--- config.mk ---
export PLATFORM = asap7
export DESIGN_NAME = f_best_select
export DESIGN_NICKNAME = d
export VERILOG_FILES = /design/src/rtl/f_best_select.sv
export SDC_FILE = /design/constraint.sdc
export NUM_CORES = 1
export LEC_CHECK = 0
export BUFFER_PORTS_ARGS = -buffer_cell BUFx2_ASAP7_75t_R
export CAP_MARGIN = 0
export CORE_ASPECT_RATIO = 1.75
export CORE_MARGIN = 1
export CORE_UTILIZATION = 40
export CORNER = WC
export DETAILED_ROUTE_END_ITERATION = 10
export GPL_TIMING_DRIVEN = 0
export HOLD_SLACK_MARGIN = 12.0
export PLACE_DENSITY = 0.69
export SLEW_MARGIN = 30
export SYNTH_ARGS = -nofsm -noshare
export SYNTH_HDL_FRONTEND = slang
export SYNTH_SLANG_ARGS = --single-unit
export TNS_END_PERCENT = 30
--- constraint.sdc ---
# times in ps, capacitances in fF
create_clock -name clk -period 632 [get_ports clk]
set_input_delay 63.2 -clock clk [delete_from_list [all_inputs] [get_ports clk]]
set_output_delay 63.2 -clock clk [all_outputs]
set_load 2 [all_outputs]
--- src/rtl/f_best_select.sv ---
// f_best_select: tracks the minimum (MODE=0) or maximum (MODE=1) IEEE-754 double
// over a NUM_CAND-sample search and reports the winning value and index.
`default_nettype none

module f_best_select #(
  parameter int NUM_CAND  = 16,
  parameter int MODE      = 0,
  localparam int IDX_WIDTH = $clog2(NUM_CAND) + 1
) (
  input  logic                 clk,
  input  logic                 rst,
  input  logic                 start,
  input  logic [63:0]          F_value,
  input  logic                 F_value_tvalid,
  output logic [63:0]          best_value,
  output logic [IDX_WIDTH-1:0] best_idx,
  output logic                 best_tvalid,
  output logic                 busy,
  output logic                 nan_seen
);

  typedef enum logic [1:0] {
    S_IDLE  = 2'd0,
    S_RUN   = 2'd1,
    S_FLUSH = 2'd2
  } state_t;

  localparam logic [IDX_WIDTH-1:0] C_LAST_IDX = IDX_WIDTH'(NUM_CAND - 1);
  localparam logic [IDX_WIDTH-1:0] C_NO_WIN   = IDX_WIDTH'(NUM_CAND);
  localparam logic [63:0]          C_QNAN     = 64'h7FF8_0000_0000_0000;
  localparam logic [63:0]          C_SIGN     = 64'h8000_0000_0000_0000;

  state_t               r_state;
  logic [IDX_WIDTH-1:0] r_count;

  logic                 r_s1_valid;
  logic [63:0]          r_s1_bits;
  logic [63:0]          r_s1_key;
  logic [IDX_WIDTH-1:0] r_s1_idx;
  logic                 r_s1_nan;

  logic                 r_have_best;
  logic [63:0]          r_run_bits;
  logic [63:0]          r_run_key;
  logic [IDX_WIDTH-1:0] r_run_idx;
  logic                 r_nan_flag;

  logic [63:0] w_norm;
  logic [63:0] w_key;
  logic        w_is_nan;
  logic        w_better;

  // Map the double onto an unsigned key whose order matches IEEE order;
  // -0.0 is folded onto +0.0 so the two compare equal.
  always_comb begin
    w_norm = (F_value[62:0] == 63'd0) ? 64'd0 : F_value;
    w_key  = w_norm[63] ? ~w_norm : (w_norm ^ C_SIGN);
  end

  assign w_is_nan = (F_value[62:52] == 11'h7FF) && (F_value[51:0] != 52'd0);
  assign w_better = (MODE != 0) ? (r_s1_key > r_run_key) : (r_s1_key < r_run_key);
  assign busy     = (r_state != S_IDLE);

  always_ff @(posedge clk) begin
    if (rst) begin
      r_state     <= S_IDLE;
      r_count     <= '0;
      r_s1_valid  <= 1'b0;
      r_s1_bits   <= '0;
      r_s1_key    <= '0;
      r_s1_idx    <= '0;
      r_s1_nan    <= 1'b0;
      r_have_best <= 1'b0;
      r_run_bits  <= '0;
      r_run_key   <= '0;
      r_run_idx   <= '0;
      r_nan_flag  <= 1'b0;
      best_value  <= '0;
      best_idx    <= '0;
      best_tvalid <= 1'b0;
      nan_seen    <= 1'b0;
    end else begin
      best_tvalid <= 1'b0;
      r_s1_valid  <= 1'b0;

      // Stage 2: strict compare so a tie keeps the earlier index.
      if (r_s1_valid) begin
        if (r_s1_nan) begin
          r_nan_flag <= 1'b1;
        end else if (!r_have_best || w_better) begin
          r_have_best <= 1'b1;
          r_run_bits  <= r_s1_bits;
          r_run_key   <= r_s1_key;
          r_run_idx   <= r_s1_idx;
        end
      end

      case (r_state)
        S_IDLE: begin
          if (start) begin
            r_state     <= S_RUN;
            r_count     <= '0;
            r_have_best <= 1'b0;
            r_nan_flag  <= 1'b0;
          end
        end
        S_RUN: begin
          if (F_value_tvalid) begin
            r_s1_valid <= 1'b1;
            r_s1_bits  <= F_value;
            r_s1_key   <= w_key;
            r_s1_idx   <= r_count;
            r_s1_nan   <= w_is_nan;
            r_count    <= r_count + 1'b1;
            if (r_count == C_LAST_IDX) begin
              r_state <= S_FLUSH;
            end
          end
        end
        S_FLUSH: begin
          // Publish once the last candidate has cleared stage 2.
          if (!r_s1_valid) begin
            r_state     <= S_IDLE;
            best_tvalid <= 1'b1;
            nan_seen    <= r_nan_flag;
            best_value  <= r_have_best ? r_run_bits : C_QNAN;
            best_idx    <= r_have_best ? r_run_idx : C_NO_WIN;
          end
        end
        default: r_state <= S_IDLE;
      endcase
    end
  end

endmodule

`default_nettype wire
--- asap7_excerpts/config.mk ---
# Excerpt of asap7/config.mk
# A value set with ?= is a default, which the design's own settings replace.
export DONT_USE_CELLS          = *x1p*_ASAP7* *xp*_ASAP7*
export DONT_USE_CELLS          += SDF* ICG*
export PLACE_DENSITY ?= 0.60
export MIN_ROUTING_LAYER       ?= M2
export MIN_CLK_ROUTING_LAYER   ?= M4
export MAX_ROUTING_LAYER       ?= M7
--- asap7_excerpts/tech.lef ---
# Excerpt of asap7/lef/asap7_tech_1x_201209.lef
LAYER M1
  TYPE ROUTING ;
  DIRECTION VERTICAL ;
  PITCH 0.036 ;
  WIDTH 0.018 ;
END M1
LAYER M2
  TYPE ROUTING ;
  DIRECTION HORIZONTAL ;
  WIDTH 0.018 ;
  PITCH 0.045 0.036 ;
END M2
LAYER M3
  TYPE ROUTING ;
  DIRECTION VERTICAL ;
  PITCH 0.036 ;
  WIDTH 0.018 ;
END M3
LAYER M4
  TYPE ROUTING ;
  DIRECTION HORIZONTAL ;
  PITCH 0.048 ;
  WIDTH 0.024 ;
END M4
LAYER M5
  TYPE ROUTING ;
  DIRECTION VERTICAL ;
  PITCH 0.048 ;
  WIDTH 0.024 ;
END M5
LAYER M6
  TYPE ROUTING ;
  DIRECTION HORIZONTAL ;
  PITCH 0.064 ;
  WIDTH 0.032 ;
END M6
LAYER M7
  TYPE ROUTING ;
  DIRECTION VERTICAL ;
  PITCH 0.064 ;
  WIDTH 0.032 ;
  TYPE ROUTING ;
  DIRECTION VERTICAL ;
END M7
# Excerpt of asap7/lef/asap7sc7p5t_28_R_1x_220121a.lef
SITE asap7sc7p5t
  CLASS CORE ;
  SIZE 0.054 BY 0.270 ;
END asap7sc7p5t
--- asap7_excerpts/setRC.tcl ---
# Excerpt of asap7/setRC.tcl
# kohm/um and fF/um, for estimates until the routed wires are extracted.
set_layer_rc -layer M2 -resistance 4.62311E-02 -capacitance 1.84542E-01
set_layer_rc -layer M3 -resistance 3.63251E-02 -capacitance 1.53955E-01
set_layer_rc -layer M4 -resistance 2.03083E-02 -capacitance 1.89434E-01
set_layer_rc -layer M5 -resistance 1.93005E-02 -capacitance 1.71593E-01
set_layer_rc -layer M6 -resistance 1.18619E-02 -capacitance 1.76146E-01
set_layer_rc -layer M7 -resistance 1.25311E-02 -capacitance 1.47030E-01
set_wire_rc -signal -resistance 3.23151E-02 -capacitance 1.73323E-01
set_wire_rc -clock -resistance 5.13971E-02 -capacitance 1.44549E-01
--- asap7_excerpts/cells.lib ---
/* Excerpt of the cell library that the flow read, with its values unchanged. Cells: for some kinds
   of gate, the type with the most instances after synthesis (run 1). It also covers part of the
   worst setup path after layout (run 1). Some of that path's arcs have their delay table, in full.
   Where several tables fit an arc's edges, the slowest sets its delay; tables that set no delay on
   this path are left out. All files have the units and conditions of the first. Other cells,
   attributes and tables are omitted. */
/* asap7/lib/NLDM/asap7sc7p5t_INVBUF_RVT_SS_nldm_220122.lib.gz */
library (asap7sc7p5t_INVBUF_RVT_SS_nldm_211120) {
  delay_model : table_lookup;
  capacitive_load_unit (1,ff);
  leakage_power_unit : "1pW";
  time_unit : "1ps";
  voltage_unit : "1V";
  input_threshold_pct_fall : 50;
  input_threshold_pct_rise : 50;
  nom_temperature : 100;
  nom_voltage : 0.63;
  output_threshold_pct_fall : 50;
  output_threshold_pct_rise : 50;
  slew_lower_threshold_pct_fall : 10;
  slew_lower_threshold_pct_rise : 10;
  slew_upper_threshold_pct_fall : 90;
  slew_upper_threshold_pct_rise : 90;
  operating_conditions (PVT_0P63V_100C) {
    process : 1;
    temperature : 100;
    voltage : 0.63;
  }
  cell (BUFx2_ASAP7_75t_R) {
    area : 0.0729;
    leakage_power () {
      value : 1885.9;
    }
    pin (Y) {
      direction : output;
      function : "A";
      max_capacitance : 92.16;
    }
    pin (A) {
      direction : input;
      capacitance : 0.5065;
      rise_capacitance : 0.5065;
      fall_capacitance : 0.506375;
    }
  }
  cell (INVx1_ASAP7_75t_R) {
    area : 0.04374;
    leakage_power () {
      value : 707.158;
    }
    pin (Y) {
      direction : output;
      function : "!A";
      max_capacitance : 46.08;
    }
    pin (A) {
      direction : input;
      capacitance : 0.578766;
      rise_capacitance : 0.578766;
      fall_capacitance : 0.578112;
    }
  }
}
/* asap7/lib/NLDM/asap7sc7p5t_OA_RVT_SS_nldm_211120.lib.gz */
library (asap7sc7p5t_OA_RVT_SS_nldm_211120) {
  lu_table_template (delay_template_7x7_x1) {
    variable_1 : input_net_transition;
    variable_2 : total_output_net_capacitance;
  }
  cell (OA22x2_ASAP7_75t_R) {
    area : 0.1458;
    pin (Y) {
      direction : output;
      function : "(A1 * B1) + (A1 * B2) + (A2 * B1) + (A2 * B2)";
      max_capacitance : 92.16;
      timing () {
        related_pin : "B2";
        timing_sense : positive_unate;
        timing_type : combinational;
        when : "(A1 * !A2 * !B1)";
        cell_fall (delay_template_7x7_x1) {
          index_1 ("5, 10, 20, 40, 80, 160, 320");
          index_2 ("1.44, 2.88, 5.76, 11.52, 23.04, 46.08, 92.16");
          values ( \
            "39.5447, 45.1788, 54.2457, 69.7489, 98.4056, 154.472, 266.057", \
            "40.8698, 46.5044, 55.5715, 71.0617, 99.7348, 155.799, 267.391", \
            "43.7361, 49.3645, 58.4495, 73.9437, 102.62, 158.677, 270.262", \
            "50.3226, 55.7934, 64.8847, 80.392, 109.175, 165.122, 276.716", \
            "61.493, 67.2732, 76.4221, 92.0613, 120.766, 176.845, 288.433", \
            "77.122, 83.2988, 92.8243, 108.933, 137.984, 194.13, 305.608", \
            "98.1357, 104.947, 115.264, 131.803, 161.098, 217.385, 329.131" \
          );
        }
      }
    }
    pin (A1) {
      direction : input;
      capacitance : 0.505509;
      rise_capacitance : 0.501384;
      fall_capacitance : 0.505509;
    }
    pin (A2) {
      direction : input;
      capacitance : 0.543659;
      rise_capacitance : 0.543593;
      fall_capacitance : 0.543659;
    }
    pin (B1) {
      direction : input;
      capacitance : 0.46075;
      rise_capacitance : 0.46075;
      fall_capacitance : 0.460359;
    }
    pin (B2) {
      direction : input;
      capacitance : 0.51334;
      rise_capacitance : 0.51334;
      fall_capacitance : 0.508141;
    }
  }
}
/* asap7/lib/NLDM/asap7sc7p5t_SEQ_RVT_SS_nldm_220123.lib */
library (asap7sc7p5t_SEQ_RVT_SS_nldm_220123) {
  cell (DFFHQNx1_ASAP7_75t_R) {
    area : 0.2916;
    leakage_power () {
      value : 3148.24;
    }
    pin (QN) {
      direction : output;
      function : "IQN";
      max_capacitance : 46.08;
    }
    pin (CLK) {
      direction : input;
      capacitance : 0.446638;
      rise_capacitance : 0.446567;
      fall_capacitance : 0.446638;
    }
    pin (D) {
      direction : input;
      capacitance : 0.524726;
      rise_capacitance : 0.524726;
      fall_capacitance : 0.518657;
    }
    ff (IQN,IQNN) {
      clocked_on : "CLK";
      next_state : "!D";
    }
  }
}
/* asap7/lib/NLDM/asap7sc7p5t_SIMPLE_RVT_SS_nldm_211120.lib.gz */
library (asap7sc7p5t_SIMPLE_RVT_SS_nldm_211120) {
  lu_table_template (delay_template_7x7_x1) {
    variable_1 : input_net_transition;
    variable_2 : total_output_net_capacitance;
  }
  cell (XNOR2x2_ASAP7_75t_R) {
    area : 0.16038;
    pin (Y) {
      direction : output;
      function : "(A * B) + (!A * !B)";
      max_capacitance : 92.16;
      timing () {
        related_pin : "A";
        timing_sense : negative_unate;
        timing_type : combinational;
        when : "!B";
        cell_rise (delay_template_7x7_x1) {
          index_1 ("5, 10, 20, 40, 80, 160, 320");
          index_2 ("1.44, 2.88, 5.76, 11.52, 23.04, 46.08, 92.16");
          values ( \
            "43.5186, 48.7581, 58.3856, 77.0491, 114.019, 187.816, 335.283", \
            "44.8623, 50.1019, 59.7303, 78.3941, 115.365, 189.161, 336.629", \
            "47.3637, 52.6125, 62.2542, 80.9059, 117.876, 191.675, 339.121", \
            "51.9142, 57.16, 66.8156, 85.4626, 122.457, 196.25, 343.72", \
            "58.4976, 63.6819, 73.3939, 92.0307, 129.006, 202.801, 350.283", \
            "66.9093, 72.1929, 81.8669, 100.535, 137.536, 211.328, 358.795", \
            "77.7018, 83.0555, 92.7222, 111.45, 148.43, 222.225, 370.129" \
          );
        }
      }
    }
    pin (A) {
      direction : input;
      capacitance : 0.902191;
      rise_capacitance : 0.901377;
      fall_capacitance : 0.902191;
    }
    pin (B) {
      direction : input;
      capacitance : 0.858791;
      rise_capacitance : 0.858791;
      fall_capacitance : 0.773648;
    }
  }
}
* Word level (Yosys, flattened, before mapping)
Index checks and enable logic that the tools add are counted.
W data, S select, Z words.
** Word-level totals
- Word-level logic and storage cells :: 70
- Input port bits :: 68
- Register bits :: 348
- Output and inout bits :: 72
** Cells by class
- Order comparisons :: 1
- Reduce and logical (&&, ||, !) cells :: 15
- Multiplexer cells :: 23
- Bitwise logic cells :: 6
- Add/sub/neg operators :: 1
- Equality and inequality tests :: 8
** Operators with widths (count)
- $mux W64 :: 3
- $lt A64 B64 Y1 :: 1
- $not A64 Y64 :: 1
- $logic_not A63 Y1 :: 1
- $reduce_bool A52 Y1 :: 1
- $mux W5 :: 3
- $eq A11 B11 Y1 const B :: 1
- $mux W1 :: 11
- $pmux W5 S2 :: 1
- $mux W2 :: 4
- $ne A2 B2 Y1 const B :: 4
- $pmux W2 S3 :: 1
- $reduce_and A3 Y1 :: 2
- $add A5 B1 Y5 const B :: 1
- $eq A5 B4 Y1 const B :: 1
- $not A1 Y1 :: 5
- $reduce_and A2 Y1 :: 2
- $reduce_and A4 Y1 :: 1
- $reduce_bool A2 Y1 :: 2
- $reduce_or A2 Y1 :: 2
- $eq A2 B1 Y1 const B :: 1
- $eq A2 B2 Y1 const B :: 1
- $logic_not A2 Y1 :: 1
- $logic_and A1 B1 Y1 :: 1
- 2 further kinds :: 2

* Logic depth before layout (Yosys ltp)
Gate-level depths: netlist (run 1).
- Word-level depth :: 7
- Depth in mapped cells :: 12
- Depth with buffers taken out :: 9

* Worst setup path after synthesis (run 1)
Ideal clock, no wire load.
- Path kind :: flip-flop to flip-flop
- Start point :: reg r_s1_key[62]
- End point :: reg r_run_bits[0]
- Buffers on the path :: 3
- Data required time :: 602.2 ps
- Stages on the path, launching flop included :: 13
- Setup slack :: 28.0 ps
- Arrival :: 574.2 ps
- Cell sequence :: DFFHQNx1 XNOR2x2 AND4x1 AND5x2 AND4x1 NAND2x1 OR2x2 OA22x2 AO32x1 BUFx6f BUFx12f BUFx12f AOI221x1
** Between the ends
- Word-level cells in the longest chain between the ends :: 3
** Ends and longest elaborated chain
- from (decl) :: RTL line 38 : logic [63:0] r_s1_key;
- from (signal assigned) :: RTL line 111 : r_s1_key <= w_key;
- $lt A64 B64 Y1 :: RTL line 61 : assign w_better = (MODE != 0) ? (r_s1_key > r_run_key) : (r_s1_key < r_run_key);
- $logic_or A1 B1 Y1 :: RTL line 90 : end else if (!r_have_best || w_better) begin
- $reduce_and A3 Y1 (no line)
- to (signal assigned) :: RTL line 92 : r_run_bits <= r_s1_bits;
- to (decl) :: RTL line 43 : logic [63:0] r_run_bits;
Every way passes these cells.
A chain may end at the register's enable or synchronous reset.

* Worst setup path after layout (run 1)
- Start point :: reg r_run_key[63]
- End point :: reg r_run_bits[42]
** Between the ends
- Word-level cells in the longest chain between the ends :: 3
** Ends and longest elaborated chain
- from (decl) :: RTL line 44 : logic [63:0] r_run_key;
- from (signal assigned) :: RTL line 93 : r_run_key <= r_s1_key;
- $lt A64 B64 Y1 :: RTL line 61
- $logic_or A1 B1 Y1 :: RTL line 90
- $reduce_and A3 Y1 (no line)
Every way passes these cells.

* The excerpt's cells in the synthesized netlist (run 1)
** Instances and area
- DFFHQNx1 :: count 348, area 101.477 um^2
- BUFx2 :: count 251, area 18.298 um^2
- INVx1 :: count 166, area 7.261 um^2
- XNOR2x2 :: count 48, area 7.698 um^2
- OA22x2 :: count 6, area 0.875 um^2
- other types (32) :: count 872, area 110.225 um^2
- total :: count 1691, area 245.833 um^2

* Slew, load and delay along the final worst setup path (run 1)
Loads are pin plus wire capacitance. Wire resistance can move a delay away from a plain table lookup.
** Start of the path
- Path kind :: flip-flop to flip-flop
- Clock arrival at the launching flip-flop :: 125.4 ps
** Arcs
- DFFHQNx1 :: pins CLK to QN, edge in and out rise to fall, input wire delay 0.0 ps, input slew 27.2 ps, fanout 2, output load 1.82 fF, cell delay 88.5 ps, output arrival 213.9 ps
- XNOR2x2 :: pins A to Y, edge in and out fall to rise, input wire delay 0.3 ps, input slew 44.8 ps, fanout 1, output load 1.26 fF, cell delay 52.0 ps, output arrival 266.1 ps
- AND4x1 :: pins B to Y, edge in and out rise to rise, input wire delay 0.2 ps, input slew 18.6 ps, fanout 2, output load 1.63 fF, cell delay 52.2 ps, output arrival 318.5 ps
- AND5x2 :: pins A to Y, edge in and out rise to rise, input wire delay 0.2 ps, input slew 35.7 ps, fanout 2, output load 2.42 fF, cell delay 57.0 ps, output arrival 375.7 ps
- AND4x2 :: pins A to Y, edge in and out rise to rise, input wire delay 0.5 ps, input slew 31.9 ps, fanout 2, output load 2.26 fF, cell delay 59.0 ps, output arrival 435.1 ps
- NAND2x1 :: pins A to Y, edge in and out rise to fall, input wire delay 0.4 ps, input slew 32.4 ps, fanout 2, output load 1.62 fF, cell delay 21.6 ps, output arrival 457.1 ps
- OR2x2 :: pins A to Y, edge in and out fall to fall, input wire delay 0.2 ps, input slew 23.3 ps, fanout 1, output load 0.58 fF, cell delay 37.1 ps, output arrival 494.4 ps
- OA22x2 :: pins B2 to Y, edge in and out fall to fall, input wire delay 0.0 ps, input slew 13.2 ps, fanout 2, output load 3.54 fF, cell delay 49.2 ps, output arrival 543.6 ps
- AO32x1 :: pins B1 to Y, edge in and out fall to fall, input wire delay 0.8 ps, input slew 30.7 ps, fanout 1, output load 1.19 fF, cell delay 53.0 ps, output arrival 597.4 ps
- BUFx6f :: pins A to Y, edge in and out fall to fall, input wire delay 0.1 ps, input slew 23.8 ps, fanout 8, output load 9.60 fF, cell delay 36.6 ps, output arrival 634.0 ps
- BUFx12f :: pins A to Y, edge in and out fall to fall, input wire delay 1.9 ps, input slew 25.7 ps, fanout 6, output load 17.70 fF, cell delay 35.3 ps, output arrival 671.2 ps
- BUFx12f :: pins A to Y, edge in and out fall to fall, input wire delay 6.6 ps, input slew 32.8 ps, fanout 10, output load 9.45 fF, cell delay 34.9 ps, output arrival 712.6 ps
- AOI221x1 :: pins A2 to Y, edge in and out fall to rise, input wire delay 1.4 ps, input slew 18.4 ps, fanout 1, output load 0.78 fF, cell delay 25.2 ps, output arrival 739.2 ps
** At the end point
- Arrival :: 739.3 ps
- Data required time :: 724.2 ps
- Setup slack :: -15.1 ps

==> impl_metrics.yaml, run 1 <==
critical_path:
  crit_path_end_kind: "register"
  cp_data_arrival_time_ps: 739
  crit_path_max_incr_delay_ps: 88
  worstPathRequired_ps: 724
  critPathMostFrequentCell: "BUFx12f"
  cp-start-kind: "register"
  critPathMaxFanout: 10
  cp_slowest_cell: "DFFHQNx1"
  path_cells: "XNOR2x2 > AND4x1 > AND5x2 > AND4x2 > NAND2x1 > OR2x2 > OA22x2 > AO32x1 > BUFx6f > BUFx12f > BUFx12f > AOI221x1"
  crit_type: "reg -> reg"
drt:
  post_drt_wl_per_cell_um: 2.58
  viasPerCell: 7.38
  drt_iter0_drc: 311
  vias: 15700
  ant_nets: 0
  drc_errors: 0
  first_pass_iters: 5
  routed_wl_um: 5500
floorplanning:
  start_util: 0.403
  die_area_um2: 722
  die_w_um: 20.7
  coreArea_um2: 610
  die_y_um: 34.8
  num_io_pins: 140
  placementRows: 121
clocking:
  cts_tree: "done"
  cts_made_buffers: 19
  cts_root_buffer: "BUFx8"
  clock_latency_ps: 127
  cts_hold_buf: 0
  cts.path.max_buffers: 3
  cts_sinks: 348
  clkTransAtPathRegs_ps: 27
  htreeDepth: 1
timing:
  tightest_slew_ps: 145
  fin_setup_tns_ps: -463
  setup_violations: 69
  setup_slack_ps: -15.1
  finalCriticalPeriod_ps: 647
  rsz0062_at_grt: "true"
  report.final.slew_viol_count: 0
  fin_crit_sh: 1.02
  max_freq_mhz: 1550
  holdWs_ps: 17.9
  skew_ps: 12.6
  final_hold_viol_count: 0
  slew_headroom: 0.546
logic_synthesis:
  synth.distinct_cells: 37
  synth.ff_latch_count: 348
  synth_flop_cell: "DFFHQNx1"
  synth_nets: 1759
  ys_warn_count: 1
  yosysSeqAreaShare: 0.413
  syn_avg_cell_area_um2: 0.145
  synthCells: 1691
  netlist_area_um2: 246
  async_reset_ff_frac: 0
cells_and_area:
  fin_nets: 1943
  drive_above_1_share: 0.493
  n_fill_cell: 2868
  area_growth_pct: 10.7
  final_core_util: 0.446
  design_area_um2: 272
  diodes: 0
grt:
  grt_max_degree: 26
  grt_pass1_wl_um: 8290
  grt_use_total: 0.0898
  gr-total-overflow: 0
  grt_pass1_vias: 14900
place:
  hpwlAfterDp_um: 4170
  gp_congestion: 0.585
  place_ws_ps: -68.1
  port_buffers: 139
  placed_area_um2: 263
status:
  run_status: "complete, but fails checks"
  failed_checks: "setup timing"
power:
  cellLeakagePower_nw: 3430
  ir_worst_vdd_uv: 2390
  powerDensity_mw_per_mm2: 4210
job:
  cap_viol_max_count: 0
hold_path:
  hold_path_class: "in -> reg"
-- area by class of cell --
cell class                 count  area [µm²]  share of cell area
clock buffer                  27        6.59              0.0242
multi-input combinational    902         115               0.424
sequential                   348         101               0.373
inverter                     166        7.26              0.0267
tap                          242        7.06              0.0259
clock inverter                 5       0.394             0.00145
timing repair buffer         163        12.0              0.0443
buffer                       275        21.9              0.0806
-- worst max-delay path, delay by kind of cell, from the launching register on --
kind,cells,cell delay (ps)
AOI/OAI and AO/OA,3,127
xor gates and xnor gates,1,52
buffers and inverters,3,107
DFF,1,88
and+or+nand+nor,5,227
-- registers in the layout, summed over array words and instances (netlist names), 2 cells and up --
name and count:
r_state 2, r_count 5, r_s1_idx 5, r_s1_key 64, best_value 64, r_run_key 64, best_idx 5, r_s1_bits 64
r_run_bits 64, r_run_idx 5
-- path summary, 6_finish.rpt --
| kind | from | end | slack (ps) | cells after the start |
|---|---|---|---|---|
| hold / removal | start | r_state[0]$_SDFFE_PP0P_ | 18 | 3 |
| setup reg to reg | r_run_key[63]$_SDFFE_PP0P_ | r_run_bits[42]$_SDFFE_PP0P_ | -15 | 12 |
| setup / recovery | r_run_key[63]$_SDFFE_PP0P_ | r_run_bits[42]$_SDFFE_PP0P_ | -15 | 12 |
| hold reg to reg | r_run_bits[13]$_SDFFE_PP0P_ | best_value[13]$_SDFFE_PP0P_ | 69 | 1 |
-- stage by stage --
stage                     total power (W)  cells
final                             0.00114   2128
after global routing              0.00117   2128
after CTS                         0.00115   2126
after detailed placement         0.000812   2072
after global placement           0.000810   2072
after floorplan                  0.000776   1691
-- logic make-up after synthesis --
kind of cell	Yosys count	synth area share
fa+ha+maj	13	0.00694
simple gates	366	0.135
flops	348	0.413
compound gates	410	0.253
buf+inv	441	0.118
xor+xnor	113	0.0737
-- what timing repair did --
action / CTS / global route
hold endpoints to repair: 0 / 0
cloned: 1 / 1
setup buffers: 21 / 1
resized for setup: 7 / 2
pin swaps: 3 / 2
endpoints found under the setup margin: 133 / 131
-- Yosys cell counts (all sizes together) (4+ instances only) --
library cell,n,area (µm²)
NAND2,144,12.6
OA21,13,1.33
XNOR2,48,7.70
BUF,275,21.9
AO21,4,0.350
AND3,7,0.612
AND2,145,12.7
AND4,9,0.919
DFFHQN,348,101
OAI22,58,8.46
OA211,156,18.2
OR4,13,1.33
MAJ,13,1.71
OR3,22,1.92
NOR2,5,0.437
OA22,6,0.875
OA221,5,1.17
AOI21,5,0.583
AND5,8,1.11
AO22,17,2.23
AOI221,135,27.6
OR5,7,0.816
OR2,4,0.350
INV,166,7.26
XOR2,65,10.4
-- layout by cell type (no fill, tap or decap), types with 3 or more instances in the layout --
cell,count
AO221x1,3
BUFx2,415
OA21x2,13
OR5x1,7
AOI21x1,5
BUFx12f,8
AND2x2,145
BUFx8,3
AOI221x1,135
OR2x2,4
AND3x1,7
DFFHQNx1,348
OAI22x1,58
MAJx2,13
OR4x1,13
NOR2x1,5
XNOR2x2,48
AO21x1,4
OA211x2,156
OA22x2,6
AO22x1,17
BUFx16f,16
OA221x2,5
AND5x1,7
NAND2x1,143
INVx1,166
OAI21x1,3
XOR2x2,65
AND4x1,8
INVx3,4
BUFx3,15
OR3x1,22
BUFx6f,4
-- power breakdown --
part	internal (W)	switching (W)	total, W
logic	0.000120	0.0000911	0.000213
clock network	0.000171	0.000172	0.000343
registers	0.000558	0.0000285	0.000588
total	0.000849	0.000292	0.00114
-- per-layer routing --
| layer | wire (µm) | vias up | global-route usage | part of all wire |
|---|---|---|---|---|
| M2 | 1960 | 8868 | 0.191 | 0.36 |
| M1 | - | 6085 | - | - |
| M4 | 401 | 81 | 0.0149 | 0.073 |
| M3 | 3000 | 679 | 0.207 | 0.54 |
| M7 | 0 | - | 0 | 0 |
| M5 | 137 | 0 | 0.0182 | 0.025 |
| M6 | 0 | 0 | 0 | 0 |
Power figures use the tool's default switching activity.
==> inputs of run 2 (changes only) <==
==> constraint.sdc (replaced) <==
# times in ps, capacitances in fF
create_clock -name clk -period 800 [get_ports clk]
set_input_delay 80 -clock clk [delete_from_list [all_inputs] [get_ports clk]]
set_output_delay 80 -clock clk [all_outputs]
set_load 2 [all_outputs]
==> run 2 against run 1 <==
Compared with the run above:
- the flow now finishes without violations
- non-clock buffer count is 24 lower
- clock-buffer cell count stayed put
- via count is 0.89% lower
- clock power is 21% lower
- cell count is 1.1% lower
- critical path type unchanged
- critical endpoint is now r_run_bits[52]$_SDFFE_PP0P_
- largest cell class unchanged
==> impl_metrics.yaml, run 2 (synthesis gave the netlist of run 1 again) <==
timing:
  setup_violations: 0
  report.final.slew_viol_count: 0
  holdWs_ps: 35.2
  max_freq_mhz: 1410
  fin_crit_sh: 0.888
  finalCriticalPeriod_ps: 711
  rsz0062_at_grt: "false"
  tightest_slew_ps: 141
  fin_setup_tns_ps: 0
  final_hold_viol_count: 0
  slew_headroom: 0.560
  skew_ps: 13.2
cells_and_area:
  n_fill_cell: 2854
  area_growth_pct: 9.83
  fin_nets: 1919
  drive_above_1_share: 0.485
  diodes: 0
  layout_commonest_cell: "BUFx2"
  final_cell_mix: "BUFx2, DFFHQNx1, INVx1"
clocking:
  cts.path.max_buffers: 3
  htreeDepth: 1
  cts_root_buffer: "BUFx8"
  cts_tree: "done"
  cts_made_buffers: 19
  cts_sinks: 348
  clkTransAtPathRegs_ps: 26
  clock_latency_ps: 127
  cts_setup_buffers: 0
  ctsResizeCount: 0
  cts_hold_buf: 0
drt:
  post_drt_wl_per_cell_um: 2.58
  m4WireLength_um: 383
  viasPerCell: 7.40
  vias: 15600
  ant_nets: 0
  first_pass_iters: 4
  dr_wl_m3_um: 2980
  drt-m2-wl_um: 1940
  drt_iter0_drc: 326
  drc_errors: 0
  routed_wl_um: 5430
floorplanning:
  coreArea_um2: 610
  die_w_um: 20.7
  placementRows: 121
  die_y_um: 34.8
  num_io_pins: 140
  start_util: 0.403
  die_area_um2: 722
grt:
  gr-total-overflow: 0
  m2_usage: 0.189
  grt_pass1_vias: 14800
  grt_use_total: 0.0887
  grt_busiest_layer: "M3"
  grt_max_degree: 26
  m3_usage: 0.205
  grt_use_m4: 0.0139
  grt_pass1_wl_um: 8200
power:
  ir_worst_vdd_uv: 1880
  powerDensity_mw_per_mm2: 3340
  combPwrFrac: 0.182
  p_int_w: 0.000668
  power_frac_seq: 0.516
  cellLeakagePower_nw: 3380
  netSwitchingFraction: 0.255
  clkPwrFrac: 0.301
  switchingPower_w: 0.000229
place:
  port_buffers: 139
  hpwlAfterDp_um: 4170
  gp_congestion: 0.585
hold_path:
  hold_path_class: "in -> reg"
critical_path:
  cp-start-kind: "register"
  critPathMaxFanout: 10
  crit_path_end_kind: "register"
  crit_type: "reg -> reg"
  worstPathRequired_ps: 908
  cp_data_arrival_time_ps: 819
job:
  cap_viol_max_count: 0
status:
  run_status: "completed"
-- run 2: cell count changes in the layout (fill, tap and decap cells not counted), sizes merged --
cell and change:
BUF -24
-- run 2: power by group through the flow --
stage | Clock (W) | Sequential, W | Combinational [W]
floorplan | 0 | 0.000474 | 0.000140
global placement | 0 | 0.000479 | 0.000162
detailed placement | 0 | 0.000479 | 0.000163
CTS | 0.000273 | 0.000466 | 0.000164
global route | 0.000284 | 0.000467 | 0.000171
finish | 0.000271 | 0.000465 | 0.000164
-- run 2: cell type report --
class	instances	area, µm²	share of cell area
multi-input cells	902	115	0.427
flip-flops and latches	348	101	0.376
plain buffers	275	21.9	0.0809
repair buffers	139	10.1	0.0375
inverters	166	7.26	0.0269
well taps	242	7.06	0.0261
clock buffers	27	6.59	0.0244
clock inverters	5	0.394	0.00146
-- run 2: worst paths after layout --
check / start / endpoint / slack [ps] / depth (start not counted)
setup / recovery: r_s1_key[61]$_SDFFE_PP0P_ / r_run_bits[52]$_SDFFE_PP0P_ / 89 / 11
hold / removal: F_value[63] / r_s1_bits[63]$_SDFFE_PP0P_ / 35 / 3
setup reg to reg: r_s1_key[61]$_SDFFE_PP0P_ / r_run_bits[52]$_SDFFE_PP0P_ / 89 / 11
hold reg to reg: r_run_bits[13]$_SDFFE_PP0P_ / best_value[13]$_SDFFE_PP0P_ / 68 / 1
-- run 2: through the flow --
stage	total power [W]	area [µm²]	cells	util	setup slack, ps
after floorplan	0.000614	246	1691	-	196
final	0.000901	270	2104	0.442	89.2
after detailed placement	0.000642	263	2072	0.431	83.1
after global placement	0.000641	263	2072	0.431	82.6
after global routing	0.000922	270	2104	0.442	69.9
after CTS	0.000903	270	2104	0.442	93.2
-- run 2: worst max-delay path, cell delays in order, from the launching register on --
cell      delay [ps]
DFFHQNx1         105
XNOR2x2           55
AND4x1            56
AND5x2            61
AND4x1            68
NAND2x1           26
OR2x2             38
OA22x2            46
NAND2x1           56
BUFx3             78
BUFx3             62
AOI221x1          32
-- run 2: routing by layer --
| layer | share of wire | vias up |
|---|---|---|
| M1 | - | 6037 |
| M2 | 0.36 | 8784 |
| M3 | 0.55 | 669 |
| M4 | 0.070 | 83 |
| M5 | 0.023 | 0 |
| M6 | 0 | 0 |
| M7 | 0 | - |
==> inputs of run 3 (changes only) <==
==> constraint.sdc (replaced) <==
# times in ps, capacitances in fF
create_clock -name clk -period 680 [get_ports clk]
set_input_delay 68 -clock clk [delete_from_list [all_inputs] [get_ports clk]]
set_output_delay 68 -clock clk [all_outputs]
set_load 2 [all_outputs]
==> run 3 against run 2 <==
Compared with the run above:
- register-to-register slack lost 79 ps
- clock power grew 18%
- clock skew shrank 0.22 ps
- sequential power grew 18%
- critical path type unchanged
==> impl_metrics.yaml, run 3 (synthesis gave the netlist of run 1 again) <==
status:
  run_status: "completed"
drt:
  vias: 15600
  routed_wl_um: 5440
  post_drt_wl_per_cell_um: 2.57
  drc_errors: 0
  ant_nets: 0
  dr_wl_m3_um: 2980
  drt_iter0_drc: 342
  first_pass_iters: 4
  m4WireLength_um: 385
  drt-m2-wl_um: 1950
  viasPerCell: 7.41
grt:
  grt_use_total: 0.0889
  grt_pass1_vias: 14800
  gr-total-overflow: 0
  grt_pass1_wl_um: 8210
  grt_max_degree: 26
clocking:
  cts.path.max_buffers: 3
  clock_latency_ps: 127
  htreeDepth: 1
  cts_made_buffers: 19
  cts_root_buffer: "BUFx8"
  cts_tree: "done"
  clkTransAtPathRegs_ps: 26
  cts_sinks: 348
place:
  gp_congestion: 0.585
  placed_area_um2: 263
  hpwlAfterDp_um: 4170
  port_buffers: 139
timing:
  max_freq_mhz: 1490
  fin_crit_sh: 0.985
  final_hold_viol_count: 0
  report.final.slew_viol_count: 0
  skew_ps: 13.0
  slew_headroom: 0.564
  tightest_slew_ps: 139
  fin_setup_tns_ps: 0
  finalCriticalPeriod_ps: 670
  setup_violations: 0
floorplanning:
  coreArea_um2: 610
  die_y_um: 34.8
  num_io_pins: 140
  start_util: 0.403
  die_w_um: 20.7
  placementRows: 121
  die_area_um2: 722
cells_and_area:
  area_growth_pct: 10.1
  design_area_um2: 271
  drive_above_1_share: 0.489
  n_fill_cell: 2851
  multi_input_area_um2: 115
  final_core_util: 0.444
  fin_nets: 1927
  final_cell_mix: "BUFx2, DFFHQNx1, INVx1"
  layout_commonest_cell: "BUFx2"
  layout.area.seq_um2: 101
  diodes: 0
power:
  p_int_w: 0.000787
  clkPwrFrac: 0.301
  cellLeakagePower_nw: 3400
  power_frac_seq: 0.516
  ir_worst_vdd_uv: 2220
  powerDensity_mw_per_mm2: 3920
  netSwitchingFraction: 0.255
  switchingPower_w: 0.000270
  combPwrFrac: 0.183
critical_path:
  crit_type: "reg -> reg"
  cp_data_arrival_time_ps: 762
  critPathMaxFanout: 10
  cp-start-kind: "register"
  worstPathRequired_ps: 772
  crit_path_end_kind: "register"
job:
  cap_viol_max_count: 0
hold_path:
  hold_path_class: "in -> reg"
[run 3: changes by cell type in the layout (fill, tap and decap cells not counted)]
cell,before,now
AND4x1,9,8
AND4x2,0,1
BUFx2,394,402
BUFx3,15,14
BUFx6f,1,2
NAND2x1,144,143
NAND2x2,0,1
[run 3: worst paths after layout]
kind / startpoint / end / slack (ps) / cells after the start
worst max-delay path: r_s1_key[60]$_SDFFE_PP0P_ / r_run_bits[42]$_SDFFE_PP0P_ / 10 / 12
worst min register to register: r_run_bits[13]$_SDFFE_PP0P_ / best_value[13]$_SDFFE_PP0P_ / 69 / 1
worst min-delay path: F_value[63] / r_s1_bits[63]$_SDFFE_PP0P_ / 23 / 3
worst max register to register: r_s1_key[60]$_SDFFE_PP0P_ / r_run_bits[42]$_SDFFE_PP0P_ / 10 / 12
[run 3: stage by stage]
stage | instances | total power [W] | hold slack (ps) | worst slack (ps)
detailed placement | 2072 | 0.000755 | 76.6 | -24.9
floorplan | 1691 | 0.000722 | 74.7 | 76.0
global placement | 2072 | 0.000753 | 76.6 | -25.4
finish | 2112 | 0.00106 | 22.8 | 10.1
CTS | 2106 | 0.00106 | 18.9 | 0.827
global route | 2112 | 0.00109 | 17.1 | -0.724
[run 3: layout make-up]
type / count / share of cell area
buffer: 275 / 0.0809
clock buffer: 27 / 0.0243
clock inverter: 5 / 0.00145
inverter: 166 / 0.0268
multi-input combinational: 902 / 0.426
sequential: 348 / 0.375
tap: 242 / 0.0261
timing repair buffer: 147 / 0.0396
[run 3: worst max-delay path, cell delays in order, from the launching register on]
cell and delay, ps:
DFFHQNx1 98, XNOR2x2 52, AND4x1 51, AND5x2 58
AND4x2 62, NAND2x1 22, OR2x2 37, OA22x2 49
AO32x1 54, BUFx6f 36, BUFx12f 37, BUFx12f 39
AOI221x1 25
[run 3: routing by layer]
metal | vias up | GRT usage | share of wire
M7 | - | 0 | 0
M6 | 0 | 0 | 0
M5 | 0 | 0.0171 | 0.024
M4 | 85 | 0.0139 | 0.071
M3 | 657 | 0.205 | 0.55
M2 | 8849 | 0.190 | 0.36
M1 | 6053 | - | -
[run 3: power by group through the flow]
stage          registers, W  logic (W)  clock network [W]
2_1_floorplan      0.000558   0.000164                  0
3_3_place_gp       0.000563   0.000190                  0
3_5_place_dp       0.000563   0.000192                  0
4_1_cts            0.000548   0.000193           0.000322
5_1_grt            0.000549   0.000203           0.000335
6_report           0.000547   0.000194           0.000319
[run 3: what timing repair did]
action,CTS,global route
pin swaps,0,2
setup endpoints to repair,70,67
hold buffers,0,0
resized for setup,4,1
setup buffers,2,6
